<file path="config.mk">
export PLATFORM = ihp-sg13g2
export DESIGN_NAME = accumulator16
export DESIGN_NICKNAME = d
export VERILOG_FILES = /design/src/rtl/accumulator16.sv
export SDC_FILE = /design/constraint.sdc
export NUM_CORES = 1
export LEC_CHECK = 0
export BUFFER_PORTS_ARGS = -buffer_cell sg13g2_buf_2
export CORE_ASPECT_RATIO = 1.75
export CORE_MARGIN = 25
export CORE_UTILIZATION = 60
export DETAILED_ROUTE_END_ITERATION = 16
export PLACE_DENSITY = 0.8
export SETUP_SLACK_MARGIN = 0.3
export SLEW_MARGIN = 20
export SYNTH_ARGS = -nofsm -noshare
export SYNTH_HDL_FRONTEND = slang
export SYNTH_SLANG_ARGS = --single-unit
export TNS_END_PERCENT = 100
</file>
<file path="constraint.sdc">
create_clock -name CLK -period 3.65 [get_ports CLK]
set_input_delay 0 -clock CLK [delete_from_list [all_inputs] [get_ports CLK]]
set_output_delay 0 -clock CLK [all_outputs]
set_load 0.01 [all_outputs]
</file>
<file path="src/rtl/accumulator16.sv">
// accumulator16: 16-bit accumulator with a valid/ready handshake on both sides.
// Ports: CLK, Reset (sync, active-high); Din/OP/InValid/InReady operand side;
//        AccOut/OutValid/OutReady result side; Zero/Carry/Overflow flags.
module accumulator16 (
    input  logic        CLK,
    input  logic        Reset,
    input  logic [15:0] Din,
    input  logic [2:0]  OP,
    input  logic        InValid,
    output logic        InReady,
    output logic [15:0] AccOut,
    output logic        OutValid,
    input  logic        OutReady,
    output logic        Zero,
    output logic        Carry,
    output logic        Overflow
);

    typedef enum logic [1:0] {
        IDLE = 2'd0,
        EXEC = 2'd1,
        HOLD = 2'd2
    } state_t;

    localparam logic [2:0] OP_LOAD = 3'b000;
    localparam logic [2:0] OP_ADD  = 3'b001;
    localparam logic [2:0] OP_SUB  = 3'b010;
    localparam logic [2:0] OP_AND  = 3'b011;
    localparam logic [2:0] OP_OR   = 3'b100;
    localparam logic [2:0] OP_XOR  = 3'b101;
    localparam logic [2:0] OP_SHL  = 3'b110;
    localparam logic [2:0] OP_CLR  = 3'b111;

    state_t      state_q, state_d;
    logic [15:0] din_q;
    logic [2:0]  op_q;
    logic [15:0] acc_q, acc_d;
    logic        zero_q, carry_q, ovf_q;
    logic        carry_d, ovf_d;
    logic [16:0] wide;

    // Next-state logic; handshakes only move the FSM in their own state.
    always_comb begin
        state_d = state_q;
        unique case (state_q)
            IDLE:    if (InValid)  state_d = EXEC;
            EXEC:                  state_d = HOLD;
            HOLD:    if (OutReady) state_d = IDLE;
            default:               state_d = IDLE;
        endcase
    end

    // Datapath: result and flags of the captured operation.
    always_comb begin
        acc_d   = acc_q;
        carry_d = 1'b0;
        ovf_d   = 1'b0;
        wide    = 17'd0;
        unique case (op_q)
            OP_LOAD: acc_d = din_q;
            OP_ADD: begin
                wide    = {1'b0, acc_q} + {1'b0, din_q};
                acc_d   = wide[15:0];
                carry_d = wide[16];
                ovf_d   = (acc_q[15] == din_q[15]) &&
                          (wide[15] != acc_q[15]);
            end
            OP_SUB: begin
                // Bit 16 of the 17-bit difference is the unsigned borrow.
                wide    = {1'b0, acc_q} - {1'b0, din_q};
                acc_d   = wide[15:0];
                carry_d = wide[16];
                ovf_d   = (acc_q[15] != din_q[15]) &&
                          (wide[15] != acc_q[15]);
            end
            OP_AND:  acc_d = acc_q & din_q;
            OP_OR:   acc_d = acc_q | din_q;
            OP_XOR:  acc_d = acc_q ^ din_q;
            OP_SHL: begin
                acc_d   = {acc_q[14:0], 1'b0};
                carry_d = acc_q[15];
            end
            OP_CLR:  acc_d = 16'h0000;
            default: acc_d = acc_q;
        endcase
    end

    always_ff @(posedge CLK) begin
        if (Reset) begin
            state_q <= IDLE;
            din_q   <= 16'h0000;
            op_q    <= 3'b000;
            acc_q   <= 16'h0000;
            zero_q  <= 1'b1;
            carry_q <= 1'b0;
            ovf_q   <= 1'b0;
        end else begin
            state_q <= state_d;
            if (state_q == IDLE && InValid) begin
                din_q <= Din;
                op_q  <= OP;
            end
            if (state_q == EXEC) begin
                acc_q   <= acc_d;
                zero_q  <= (acc_d == 16'h0000);
                carry_q <= carry_d;
                ovf_q   <= ovf_d;
            end
        end
    end

    assign InReady  = (state_q == IDLE);
    assign OutValid = (state_q == HOLD);
    assign AccOut   = acc_q;
    assign Zero     = zero_q;
    assign Carry    = carry_q;
    assign Overflow = ovf_q;

endmodule

</file>
== After elaboration in Yosys (flattened, before gate mapping) ==
Index checks and enable logic that the tools add are counted.
W data, S select, Z words.
Word-level totals
  input bits: 23
  output and inout port bits: 21
  register bits: 40
Operators by class
  equality and inequality tests: 15
  muxes and demuxes: 6
  bitwise operators: 3
  reduce and logical (&&, ||, !) cells: 7
  add/sub/neg operators: 2
Operators with widths (number)
  $pmux W16 S8: 1
  $add A16 B16 Y17: 1
  $sub A16 B16 Y17: 1
  $and A16 B16 Y16: 1
  $logic_not A16 Y1: 1
  $or A16 B16 Y16: 1
  $xor A16 B16 Y16: 1
  $eq A3 B3 Y1 const B: 4
  $eq A3 B2 Y1 const B: 2
  $pmux W2 S3: 1
  $mux W2: 2
  $eq A3 B1 Y1 const B: 1
  $logic_and A1 B1 Y1: 3
  $logic_not A3 Y1: 1
  $ne A1 B1 Y1: 3
  $pmux W1 S3: 1
  $eq A2 B1 Y1 const B: 1
  $eq A2 B2 Y1 const B: 1
  $logic_not A2 Y1: 1
  $ne A2 B1 Y1 const B: 1
  $ne A2 B2 Y1 const B: 1
  $pmux W1 S2: 1
  $reduce_and A2 Y1: 1
  $eq A1 B1 Y1: 1

== Longest topological paths before layout ==
Gate-level depths: netlist of the first run.
  depth after elaboration: 4
  mapped depth: 15
  depth with buffers taken out: 11

== Worst setup path before layout of the first run ==
OpenSTA, ideal clock, no wires.
  path type: register to register
  from: reg acc_q[1] (netlist: AccOut[1])
  to: reg zero_q (netlist: Zero)
  required time: 3532 ps
  arrival time: 1890 ps
  stages on the path, launching flop included: 15
  setup slack: 1642 ps
  path through: dfrbpq_1 -> buf_8 -> a22oi_1 -> o21ai_1 -> a221oi_1 -> buf_4 -> a221oi_1 -> buf_4 -> o21ai_1 -> nand4_1 -> mux2_1 -> nor4_2 -> nand4_1 -> nor4_2 -> nand2b_1
On the way
  longest elaborated chain between the ends: 3
  elaborated cells on any way between the ends: 7
RTL lines
  start, declared: RTL line 37  | logic [15:0] acc_q, acc_d;
  start signal, assigned: RTL line 93  | acc_q <= 16'h0000;
  start signal, assigned: RTL line 104  | acc_q <= acc_d;
  $sub A16 B16 Y17 (tied with other cells): RTL line 70  | wide = {1'b0, acc_q} - {1'b0, din_q};
  $pmux W16 S8 (*): RTL line 59  | unique case (op_q)
  $logic_not A16 Y1 (*): RTL line 105  | zero_q <= (acc_d == 16'h0000);
  end signal, assigned: RTL line 105
  end, declared: RTL line 38  | logic zero_q, carry_q, ovf_q;
Mark *: on every way between the ends. The rest lies on a longest branch, timed or not.
A chain may end at the register's enable or synchronous reset.

== Worst setup path after layout of the first run ==
  from: reg acc_q[4] (netlist: AccOut[4])
  to: reg zero_q (netlist: Zero)
The elaborated chain is that of the path after synthesis.

==> results of run 1 <==
cells by family after synthesis:
kind of cell / after synthesis / share of synthesized area [%]
xor+xnor: 16 / 2.87
buf+inv: 88 / 10.2
other cells: 1 / 0.0896
simple gates: 350 / 37.5
flops: 40 / 24.2
mux: 10 / 2.24
compound gates: 181 / 23.0
metrics by stage:
stage / instances / cell area (um^2) / power, uW / hold slack (ns)
finish: 787 / 8980 / 1300 / 0.00816
global route: 787 / 8980 / 1360 / 0.00215
CTS: 787 / 8980 / 1300 / 0.000205
detailed placement: 762 / 8510 / 979 / 0.174
global placement: 762 / 8510 / 971 / 0.171
floorplan: 725 / 8380 / 903 / 0.101
worst register-to-register path: stages (launching register included):
cell and delay [ns]:
dfrbpq_1 0.22, buf_1 0.16, xor2_1 0.33, nor2_1 0.19, nor4_1 0.17, a22oi_1 0.28, nand4_1 0.14, nand4_1 0.32
and3_1 0.18, nor4_2 0.15, nand4_1 0.16, nor4_2 0.14, nand2b_1 0.10
layout by cell type (no fill, tap or decap), drive strengths merged, types with 18 or more instances in the layout:
cell type / Yosys / routed
a21oi: 60 / 60
a221oi: 27 / 27
buf: 66 / 112
dfrbpq: 40 / 40
inv: 22 / 22
nand2: 104 / 104
nand2b: 21 / 21
nand3: 23 / 23
nand4: 18 / 18
nor2: 77 / 77
nor2b: 29 / 29
nor3: 26 / 26
o21ai: 66 / 66
tiehi: 1 / 40
final cells by class:
class / count / area [um^2] / area share, %
multi-input combinational: 557 / 5310 / 59.1
sequential: 40 / 1960 / 21.8
timing repair buffer: 119 / 1090 / 12.1
tie: 40 / 290 / 3.23
clock buffer: 9 / 212 / 2.36
inverter: 22 / 122 / 1.35
power by group through the flow:
stage          clock (uW)  combinational, uW  sequential, uW
5_1_grt               327                382             650
3_5_place_dp            0                328             652
2_1_floorplan           0                263             640
6_report              307                349             647
4_1_cts               310                341             646
3_3_place_gp            0                320             651
worst paths after layout:
path	startpoint	end	slack, ns	depth (start not counted)
worst max register to register	AccOut[4]	Zero	0.99	12
worst min-delay path	Din[15]	din_q[15]	0.008	3
worst max-delay path	AccOut[4]	Zero	0.99	12
worst min register to register	din_q[10]	din_q[10]	0.30	2
layer usage:
metal	up-vias	global-route usage [%]	part of all wire (%)
Metal1	2597	-	-
Metal2	2438	25.0	48
Metal4	12	1.69	13
Metal3	395	13.1	39
Metal5	-	0	0.27
flip-flops by register name, summed over array words and instances, names as in the netlist:
name / count
state_q: 2
AccOut: 16
Zero: 1
Carry: 1
Overflow: 1
op_q: 3
din_q: 16
timing repair:
item / CTS / global route
setup buffers: 0 / 0
hold buffers: 16 / 0
hold endpoints to repair: 16 / 0
==> metrics.md, run 1 <==
| Metric | Value |
|---|---|
| Io pins | 44 |
| Max Cap Violations | 0 |
| Clk slew on worst S/H paths | 0.03 ns |
| RD Place Congestion | 0.577 |
| Crit-path leading delay family | simple AND/OR/NAND/NOR gates |
| Largest net degree at the start of global routing | 9 |
| Final setup violation count | 0 |
| Slew HR | 74.8% |
| Max FO, Critical Path | 8 |
| Tot GR Track Use | 9.57% |
| Fin util | 68.0% |
| Internal power | 939 uW |
| Required @ worst endpoint | 3.71 ns |
| Comb pwr share | 26.8% |
| P_leak | 0.301 uW |
| Fmax | 0.376 GHz |
| Area contributors post-synth | dfrbpq_1 (24%), nand2_1 (9.2%), o21ai_1 (7.4%), nor2_1 (6.8%), a21oi_1 (6.7%) |
| Cells after synthesis | 686 |
| Synth top area share | 24.2% |
| Metal4 WL post-DR | 2.50 mm |
| P per Cell Area | 145 mW/mm^2 |
| Worst vdd ir | 2.86 mV |
| DRC Markers | 0 |
| CP Cell Sequence | buf_1 -> xor2_1 -> nor2_1 -> nor4_1 -> a22oi_1 -> nand4_1 -> nand4_1 -> and3_1 -> nor4_2 -> nand4_1 -> nor4_2 -> nand2b_1 |
| Fin crit period | 2.66 ns |
| Drt pass-1 iters | 5 |
| Cell taking the most area after synthesis | dfrbpq_1 |
| Vias per cell | 6.91 |
| Slew of the pin with the lowest slew margin | 0.633 ns |
| Synthesized flop and latch total | 40 |
| Die X-Extent | 138 um |
| NetSw | 363 uW |
| Worst Skew | 0.00596 ns |
| Status | finished clean |
| CTS resizes | 0 |
| Most frequent cell on the critical path | nand4_1 |
| Post-DP HPWL | 15.7 mm |
| Die height | 204 um |
| Hold Crit Class | in -> reg |
| TritonCTS clock tree | built |
| Max stage delay on crit path | 0.33 ns |
| Post-route Metal2 wirelength | 9.48 mm |
| Mapped Area | 0.00810 mm^2 |
| Antenna violations before repair | 0 |
| Cts bufs inserted | 9 |
| IO Port Bufs | 43 |
| Grt ovf | 0 |
| Period utilization | 72.8% |
| Tap cells | 0 |
| Area Growth Syn to Fin | 10.9% |
| Post-synthesis sequential area ratio | 24.2% |
| Final WS setup | 0.992 ns |
| Metal3 Wirelength | 7.84 mm |
| Bufs on Longest Clock Path | 2 |
| Worst path slowest cell | xor2_1 |
| Critical path launch point type | flop |
| First-pass GRT wire length | 31.5 mm |
| Nets | 812 |
| DR WL/cell | 25.2 um |
| Worst-skew pair later-pin latency | 0.18 ns |
| N_diodes | 0 |
| Crit Path Category | reg -> reg |
| Die area | 0.0281 mm^2 |
| Endpoints failing hold | 0 |
| Worst path arrival time | 2.72 ns |
| Worst path buffer plus inverter count | 1 |
| Share of layout cells above drive strength 1 | 7.50% |
| Max-fanout violation count | 0 |
| Clk pwr share | 23.6% |
| DR vias | 5,442 |
| Root buf cell | buf_8 |
| RSZ-0062 raised after global routing | no |
| Yosys warns | 1 |
| FP Rows | 40 |
| Setup TNS | 0 ns |
| Routed WL | 19.9 mm |
| Initial Utilization | 61.3% |
| Seq pwr share | 49.6% |
| CTS sink count | 40 |
| Core area | 0.0132 mm^2 |
| Post-route ant nets | 0 |
| Switch share | 27.9% |
| Dominant synthesized flop cell | dfrbpq_1 |
| Vias in the first global route | 5,005 |
| Nature of the critical path endpoint | flop |
| Commonest cells post-synth | nand2_1 (103), nor2_1 (76), o21ai_1 (66) |
| Initial DRC Count | 645 |
| Pre-CTS WS | 1.13 ns |
| Cell variety after synth | 37 |
| Most frequent cell after synthesis | nand2_1 |
| Max-slew violations | 0 |
| Syn Area/Cell | 11.8 um^2 |
| Fillers | 722 |
| H-tree Lvls | 3 |
Power figures use the tool's default switching activity.
==> run 2, diff against run 1 <==
==> constraint.sdc (replaced) <==
create_clock -name CLK -period 2.67 [get_ports CLK]
set_input_delay 0 -clock CLK [delete_from_list [all_inputs] [get_ports CLK]]
set_output_delay 0 -clock CLK [all_outputs]
set_load 0.01 [all_outputs]
==> run 2 against run 1 <==
  * Die area did not move
  * Register-to-register slack got worse by 0.59 ns
  * Setup slack got worse by 0.59 ns
  * Sequential power rose by 37%
  * Flip-flop and latch count did not move
  * Design area rose by 3.3%
  * Final cell count rose by 3.0%
  * Via count rose by 1.5%
  * Total power rose by 39%
  * Critical endpoint unchanged
  * Largest cell class unchanged
==> metrics.md, run 2 (same netlist as run 1, synthesis figures left out) <==
| Metric | Value |
|---|---|
| RD Place Congestion | 0.526 (-8.8%) |
| Initial DRC Count | 741 (+15%) |
| DR WL/cell | 25.3 um (+0.32%) |
| Most frequent cell on the critical path | nand4_1 |
| Metal3 Wirelength | 7.85 mm (+0.17%) |
| Largest net degree at the start of global routing | 9 (unchanged) |
| Fillers | 702 (-2.8%) |
| First-pass GRT wire length | 32.3 mm (+2.6%) |
| DR vias | 5,523 (+1.5%) |
| Final setup violation count | 0 (unchanged) |
| Worst path slowest cell | o21ai_1 |
| Fin util | 70.2% (+2.2 points) |
| Routed WL | 20.5 mm (+3.4%) |
| Commonest non-fill, non-tap cell in the layout | nand2_1 |
| Initial Utilization | 61.3% (unchanged) |
| Nets | 836 (+3.0%) |
| Slew HR | 81.5% (+6.8 points) |
| Share of layout cells above drive strength 1 | 9.49% (+2.0 points) |
| Tap cells | 0 (unchanged) |
| Worst Skew | 0.00411 ns (-0.00185 ns) |
| Crit-path leading delay family | simple AND/OR/NAND/NOR gates |
| Worst reg-to-reg setup slack | 0.41 ns (-0.59 ns) |
| Clk slew on worst S/H paths | 0.03 ns (about the same) |
| TritonCTS clock tree | built |
| Hold Crit Class | in -> reg |
| Die area | 0.0281 mm^2 (unchanged) |
| Area Growth Syn to Fin | 14.5% |
| Max FO, Critical Path | 8 (unchanged) |
| Endpoints failing hold | 0 (unchanged) |
| Die height | 204 um (unchanged) |
| Post-DP HPWL | 15.9 mm (+1.2%) |
| CTS sink count | 40 (unchanged) |
| Period utilization | 84.8% (+12 points) |
| Drt pass-1 iters | 5 (unchanged) |
| Vias per cell | 6.81 (-1.5%) |
| Max stage delay on crit path | 0.28 ns (-0.05 ns) |
| Most frequent cells in the layout | nand2_1 (103), nor2_1 (76), buf_1 (70) |
| CP Cell Sequence | nand2b_1 -> a221oi_1 -> nor3_2 -> o21ai_1 -> nand4_1 -> nand4_1 -> buf_4 -> buf_1 -> a21o_1 -> and2_1 -> nand4_1 -> nor4_2 -> nand2b_1 |
| Die X-Extent | 138 um (unchanged) |
| Setup TNS | 0 ns (unchanged) |
| Tot GR Track Use | 9.83% (+0.26 points) |
| Required @ worst endpoint | 2.73 ns (-0.98 ns) |
| Max-fanout violation count | 0 (unchanged) |
| Grt ovf | 0 (unchanged) |
| Metal4 WL post-DR | 2.51 mm (+0.72%) |
| Critical path launch point type | flop |
| Root buf cell | buf_8 |
| Bufs on Longest Clock Path | 2 (unchanged) |
| Core area | 0.0132 mm^2 (unchanged) |
| RSZ-0062 raised after global routing | no |
| Cts bufs inserted | 9 (unchanged) |
| Fin crit period | 2.26 ns (-0.393 ns) |
| DRC Markers | 0 (unchanged) |
| Fmax | 0.442 GHz (+17%) |
| Io pins | 44 (unchanged) |
| P per Cell Area | 195 mW/mm^2 (+35%) |
| Slew of the pin with the lowest slew margin | 0.463 ns (-0.170 ns) |
| Worst vdd ir | 5.21 mV (+82%) |
| Status | finished clean |
| FP Rows | 40 (unchanged) |
| Crit Path Category | reg -> reg |
| N_diodes | 0 (unchanged) |
| Worst path arrival time | 2.32 ns (-0.40 ns) |
| Post-route ant nets | 0 (unchanged) |
| P_leak | 0.288 uW (-4.1%) |
| H-tree Lvls | 3 (unchanged) |
| Max Cap Violations | 0 (unchanged) |
| Antenna violations before repair | 0 (unchanged) |
| Worst-skew pair later-pin latency | 0.18 ns (about the same) |
| Nature of the critical path endpoint | flop |
| Post-route Metal2 wirelength | 10.2 mm (+7.2%) |
| Worst path buffer plus inverter count | 2 (+1) |
| Max-slew violations | 0 (unchanged) |
| Vias in the first global route | 5,074 (+1.4%) |
| IO Port Bufs | 43 (unchanged) |
==> run 2: cell type report <==
type | instances | area, um^2 | area share, %
inverter | 22 | 123 | 1.33
clock buffer | 9 | 212 | 2.29
timing repair buffer | 143 | 1340 | 14.5
multi-input combinational | 557 | 5350 | 57.6
sequential | 40 | 1960 | 21.1
tie | 40 | 290 | 3.13
==> run 2: worst reg2reg max path, delay by kind of cell (launching register included) <==
family          cells  stage delay, ns
buf+inv             2            0.19
compound gates      3            0.58
simple gates        8            1.12
flops               1            0.24
==> run 2: per-stage QoR <==
| stage | std cells | power, uW | setup slack (ns) | hold slack, ns | cell area, um^2 |
|---|---|---|---|---|---|
| after floorplan | 725 | 1230 | 0.662 | 0.101 | 8380 |
| after global placement | 768 | 1330 | 0.260 | 0.152 | 8550 |
| after detailed placement | 768 | 1340 | 0.184 | 0.154 | 8550 |
| after CTS | 805 | 1790 | 0.326 | 0.0118 | 9140 |
| after global routing | 811 | 1890 | 0.276 | 0.0223 | 9280 |
| final | 811 | 1810 | 0.405 | 0.0266 | 9280 |
==> run 2: power by group <==
| group | switching, uW | internal, uW |
|---|---|---|
| clock network | 165 | 247 |
| registers | 33.5 | 855 |
| logic | 305 | 206 |
==> run 2: worst paths after layout <==
| kind | cells past startpoint | start | end |
|---|---|---|---|
| hold reg to reg | 2 | Overflow | Overflow |
| setup / recovery | 13 | din_q[1] | Zero |
| setup reg to reg | 13 | din_q[1] | Zero |
| hold / removal | 3 | Din[7] | din_q[7] |
==> run 2: timing repair <==
item,4_1_cts,5_1_grt
gates resized for setup,0,10
pin swaps,4,10
setup buffers,9,6
hold buffers,19,0
setup endpoints to repair,3,5
endpoints found under the hold margin,20,0
==> run 2: routing by layer <==
metal	track usage, %	vias to the layer above	part of all wire, %
Metal1	-	2646	-
Metal2	26.3	2502	49
Metal3	13.2	373	38
Metal4	1.53	2	12
Metal5	0	-	0.058
==> run 3, diff against run 2 <==
--- a/config.mk
+++ b/config.mk
@@ -5,12 +5,13 @@
 export SDC_FILE = /design/constraint.sdc
 export NUM_CORES = 1
 export LEC_CHECK = 0
+export ABC_AREA = 1
 export BUFFER_PORTS_ARGS = -buffer_cell sg13g2_buf_2
 export CORE_ASPECT_RATIO = 1.75
 export CORE_MARGIN = 25
-export CORE_UTILIZATION = 60
+export CORE_UTILIZATION = 55
 export DETAILED_ROUTE_END_ITERATION = 16
-export PLACE_DENSITY = 0.8
+export PLACE_DENSITY = 0.79
 export SETUP_SLACK_MARGIN = 0.3
 export SLEW_MARGIN = 20
 export SYNTH_ARGS = -nofsm -noshare
==> constraint.sdc (replaced) <==
create_clock -name CLK -period 1.9 [get_ports CLK]
set_input_delay 0 -clock CLK [delete_from_list [all_inputs] [get_ports CLK]]
set_output_delay 0 -clock CLK [all_outputs]
set_load 0.01 [all_outputs]
==> run 3 against run 2 <==
  * The flow now finishes with violations (setup timing)
  * Critical path depth increased by 22
  * Global-route usage decreased by 0.84 points
  * Worst hold slack got worse by 0.0055 ns
  * Sequential share of layout area increased by 2.1 points
  * Critical path type unchanged
  * First-iteration DRC count decreased by 52%
  * Design area decreased by 8.6%
==> metrics.md, run 3 <==
| Metric | Value |
|---|---|
| Hold Path End | state_q[1] |
| Slew of the pin with the lowest slew margin | 0.277 ns (-0.186 ns) |
| H-tree Lvls | 3 (unchanged) |
| Final WS setup | -0.395 ns (-0.800 ns) |
| Hold Crit Class | in -> reg |
| Root buf cell | buf_8 |
| Hold slack | 0.0211 ns (-0.00547 ns) |
| Cells after synthesis | 542 (-21%) |
| Most frequent cell on the critical path | nand2_2 |
| Worst setup path startpoint | din_q[1] |
| Worst vdd ir | 4.62 mV (-11%) |
| CTS sink count | 40 (unchanged) |
| Max stage delay on crit path | 0.20 ns (-0.08 ns) |
| Tot GR Track Use | 8.99% (-0.84 points) |
| Initial Utilization | 56.2% (-5.1 points) |
| Area Growth Syn to Fin | 34.5% |
| Clk slew on worst S/H paths | 0.03 ns (about the same) |
| N_diodes | 0 (unchanged) |
| Period utilization | 121% (+36 points) |
| TritonCTS clock tree | built |
| Max FO, Critical Path | 3 (-5) |
| RD Place Congestion | 0.475 (-9.8%) |
| RSZ-0062 raised after global routing | yes |
| HP Start | OutReady |
| Bufs on Longest Clock Path | 2 (unchanged) |
| Area contributors post-synth | dfrbpq_1 (31%), nand2_1 (9.2%), a21oi_1 (8.9%), o21ai_1 (8.5%), nor2_1 (7.4%) |
| Worst Skew | 0.00420 ns (+0.0000902 ns) |
| Yosys warns | 1 (unchanged) |
| Cell variety after synth | 36 (-2.7%) |
| Die area | 0.0251 mm^2 (-11%) |
| Tap cells | 0 (unchanged) |
| Fmax | 0.436 GHz (-1.3%) |
| Max Cap Violations | 0 (unchanged) |
| Initial DRC Count | 357 (-52%) |
| IO Port Bufs | 43 (unchanged) |
| Slew HR | 89.0% (+7.4 points) |
| Reg-to-Reg Start | din_q[1] |
| Required @ worst endpoint | 1.96 ns (-0.77 ns) |
| Share of layout cells above drive strength 1 | 19.7% (+10 points) |
| FP Rows | 37 (-7.5%) |
| Syn Area/Cell | 11.6 um^2 (-1.5%) |
| Setup TNS | -2.39 ns (-2.39 ns) |
| Vias in the first global route | 4,089 (-19%) |
| Worst-skew pair later-pin latency | 0.18 ns (about the same) |
| Antenna violations before repair | 0 (unchanged) |
| Post-route ant nets | 0 (unchanged) |
| Failing checks | setup timing |
| Grt ovf | 0 (unchanged) |
| Fin util | 75.6% (+5.4 points) |
| Endpoints failing hold | 0 (unchanged) |
| Post-DP HPWL | 12.3 mm (-22%) |
| Critical path launch point type | flop |
| Drt pass-1 iters | 4 (-1) |
| Worst reg-to-reg setup slack | -0.39 ns (-0.80 ns) |
| Core area | 0.0112 mm^2 (-15%) |
| Nature of the critical path endpoint | flop |
| Die X-Extent | 131 um (-5.0%) |
| DR WL/cell | 21.0 um (-17%) |
| Synthesized flop and latch total | 40 (unchanged) |
| Pre-CTS WS | -0.382 ns (-0.566 ns) |
| Routed WL | 16.7 mm (-19%) |
| Nets | 813 (-2.8%) |
| Worst path arrival time | 2.36 ns (+0.04 ns) |
| P_leak | 0.218 uW (-24%) |
| RR Endpoint | AccOut[15] |
| Largest net degree at the start of global routing | 9 (unchanged) |
| DRC Markers | 0 (unchanged) |
| Final setup violation count | 10 (+10) |
| P per Cell Area | 318 mW/mm^2 (+63%) |
| Cts bufs inserted | 9 (unchanged) |
| Commonest cells post-synth | nand2_1 (80), inv_1 (72), nor2_1 (64) |
| First-pass GRT wire length | 25.7 mm (-20%) |
| Post-synthesis sequential area ratio | 31.1% (+6.9 points) |
| Synth top area share | 31.1% (+6.9 points) |
| R2R cell count | 35 (+22) |
| Io pins | 44 (unchanged) |
| Vias per cell | 5.82 (-15%) |
| DR vias | 4,624 (-16%) |
| Worst path slowest cell | dfrbpq_2 |
| Hold path cells | 3 (unchanged) |
| Most frequent cells in the layout | buf_1 (170), inv_1 (67), nand2_1 (67) |
| Cell taking the most area after synthesis | dfrbpq_1 |
| Fin crit period | 2.29 ns (+0.0302 ns) |
| Max-slew violations | 0 (unchanged) |
| Crit Path Category | reg -> reg |
| Dominant synthesized flop cell | dfrbpq_1 |
| Commonest non-fill, non-tap cell in the layout | buf_1 |
| Status | finished, violations left |
| Most frequent cell after synthesis | nand2_1 |
| Mapped Area | 0.00630 mm^2 (-22%) |
| Die height | 192 um (-5.9%) |
| Max-fanout violation count | 0 (unchanged) |
run 3: cells by family after synthesis:
| family | after synthesis | synth area share, % |
|---|---|---|
| flip-flops | 40 | 31.1 |
| other | 1 | 0.115 |
| AND/OR/NAND/NOR | 258 | 34.9 |
| buffers and inverters | 96 | 10.9 |
| AO/OA/AOI/OAI | 138 | 20.9 |
| XOR/XNOR | 9 | 2.07 |
run 3: where the power goes:
part	internal, uW	total (uW)	switching, uW
clock network	389	640	250
registers	1220	1260	41.7
logic	323	792	468
run 3: repair_timing:
item,CTS,global route
hold buffers,1,0
setup endpoints to repair,11,14
resized for setup,22,26
cloned,0,0
setup buffers,26,12
hold endpoints to repair,2,0
pin swaps,18,13
run 3: worst max path at each step:
stage	cells after the start	end	slack (ns)
after floorplan	29	AccOut[15]	-0.18
after global placement	27	Zero	-0.27
after detailed placement	35	AccOut[15]	-0.38
after CTS	35	AccOut[15]	-0.27
after global routing	35	AccOut[15]	-0.61
final	35	AccOut[15]	-0.39
run 3: area by class of cell:
| cell class | instances | area [um^2] |
|---|---|---|
| clock buffer | 16 | 263 |
| multi-input combinational | 405 | 3810 |
| inverter | 77 | 452 |
| sequential | 40 | 1970 |
| tie | 40 | 290 |
| fill | 557 | 2740 |
| timing repair buffer | 217 | 1690 |
run 3: routing by layer:
| metal | GRT usage [%] | vias to the layer above | wire length [um] |
|---|---|---|---|
| Metal1 | - | 2265 | - |
| Metal4 | 1.14 | 0 | 2190 |
| Metal2 | 26.6 | 2028 | 9020 |
| Metal3 | 10.4 | 331 | 5490 |
| Metal5 | 0 | - | 0 |
run 3: stage by stage:
step	total power (uW)	std cells	instance area, um^2
after floorplan	1680	581	6590
after global placement	1910	740	7740
after detailed placement	1930	740	7740
after CTS	2630	783	8280
after global routing	2830	795	8480
final	2690	795	8480
run 3: critical path: cells and delay by family (launching register included):
family,cells,cell delay [ns]
and+or+nand+nor,33,1.78
DFF,1,0.20
AOI/OAI and AO/OA,1,0.15
buffers and inverters,1,0.03
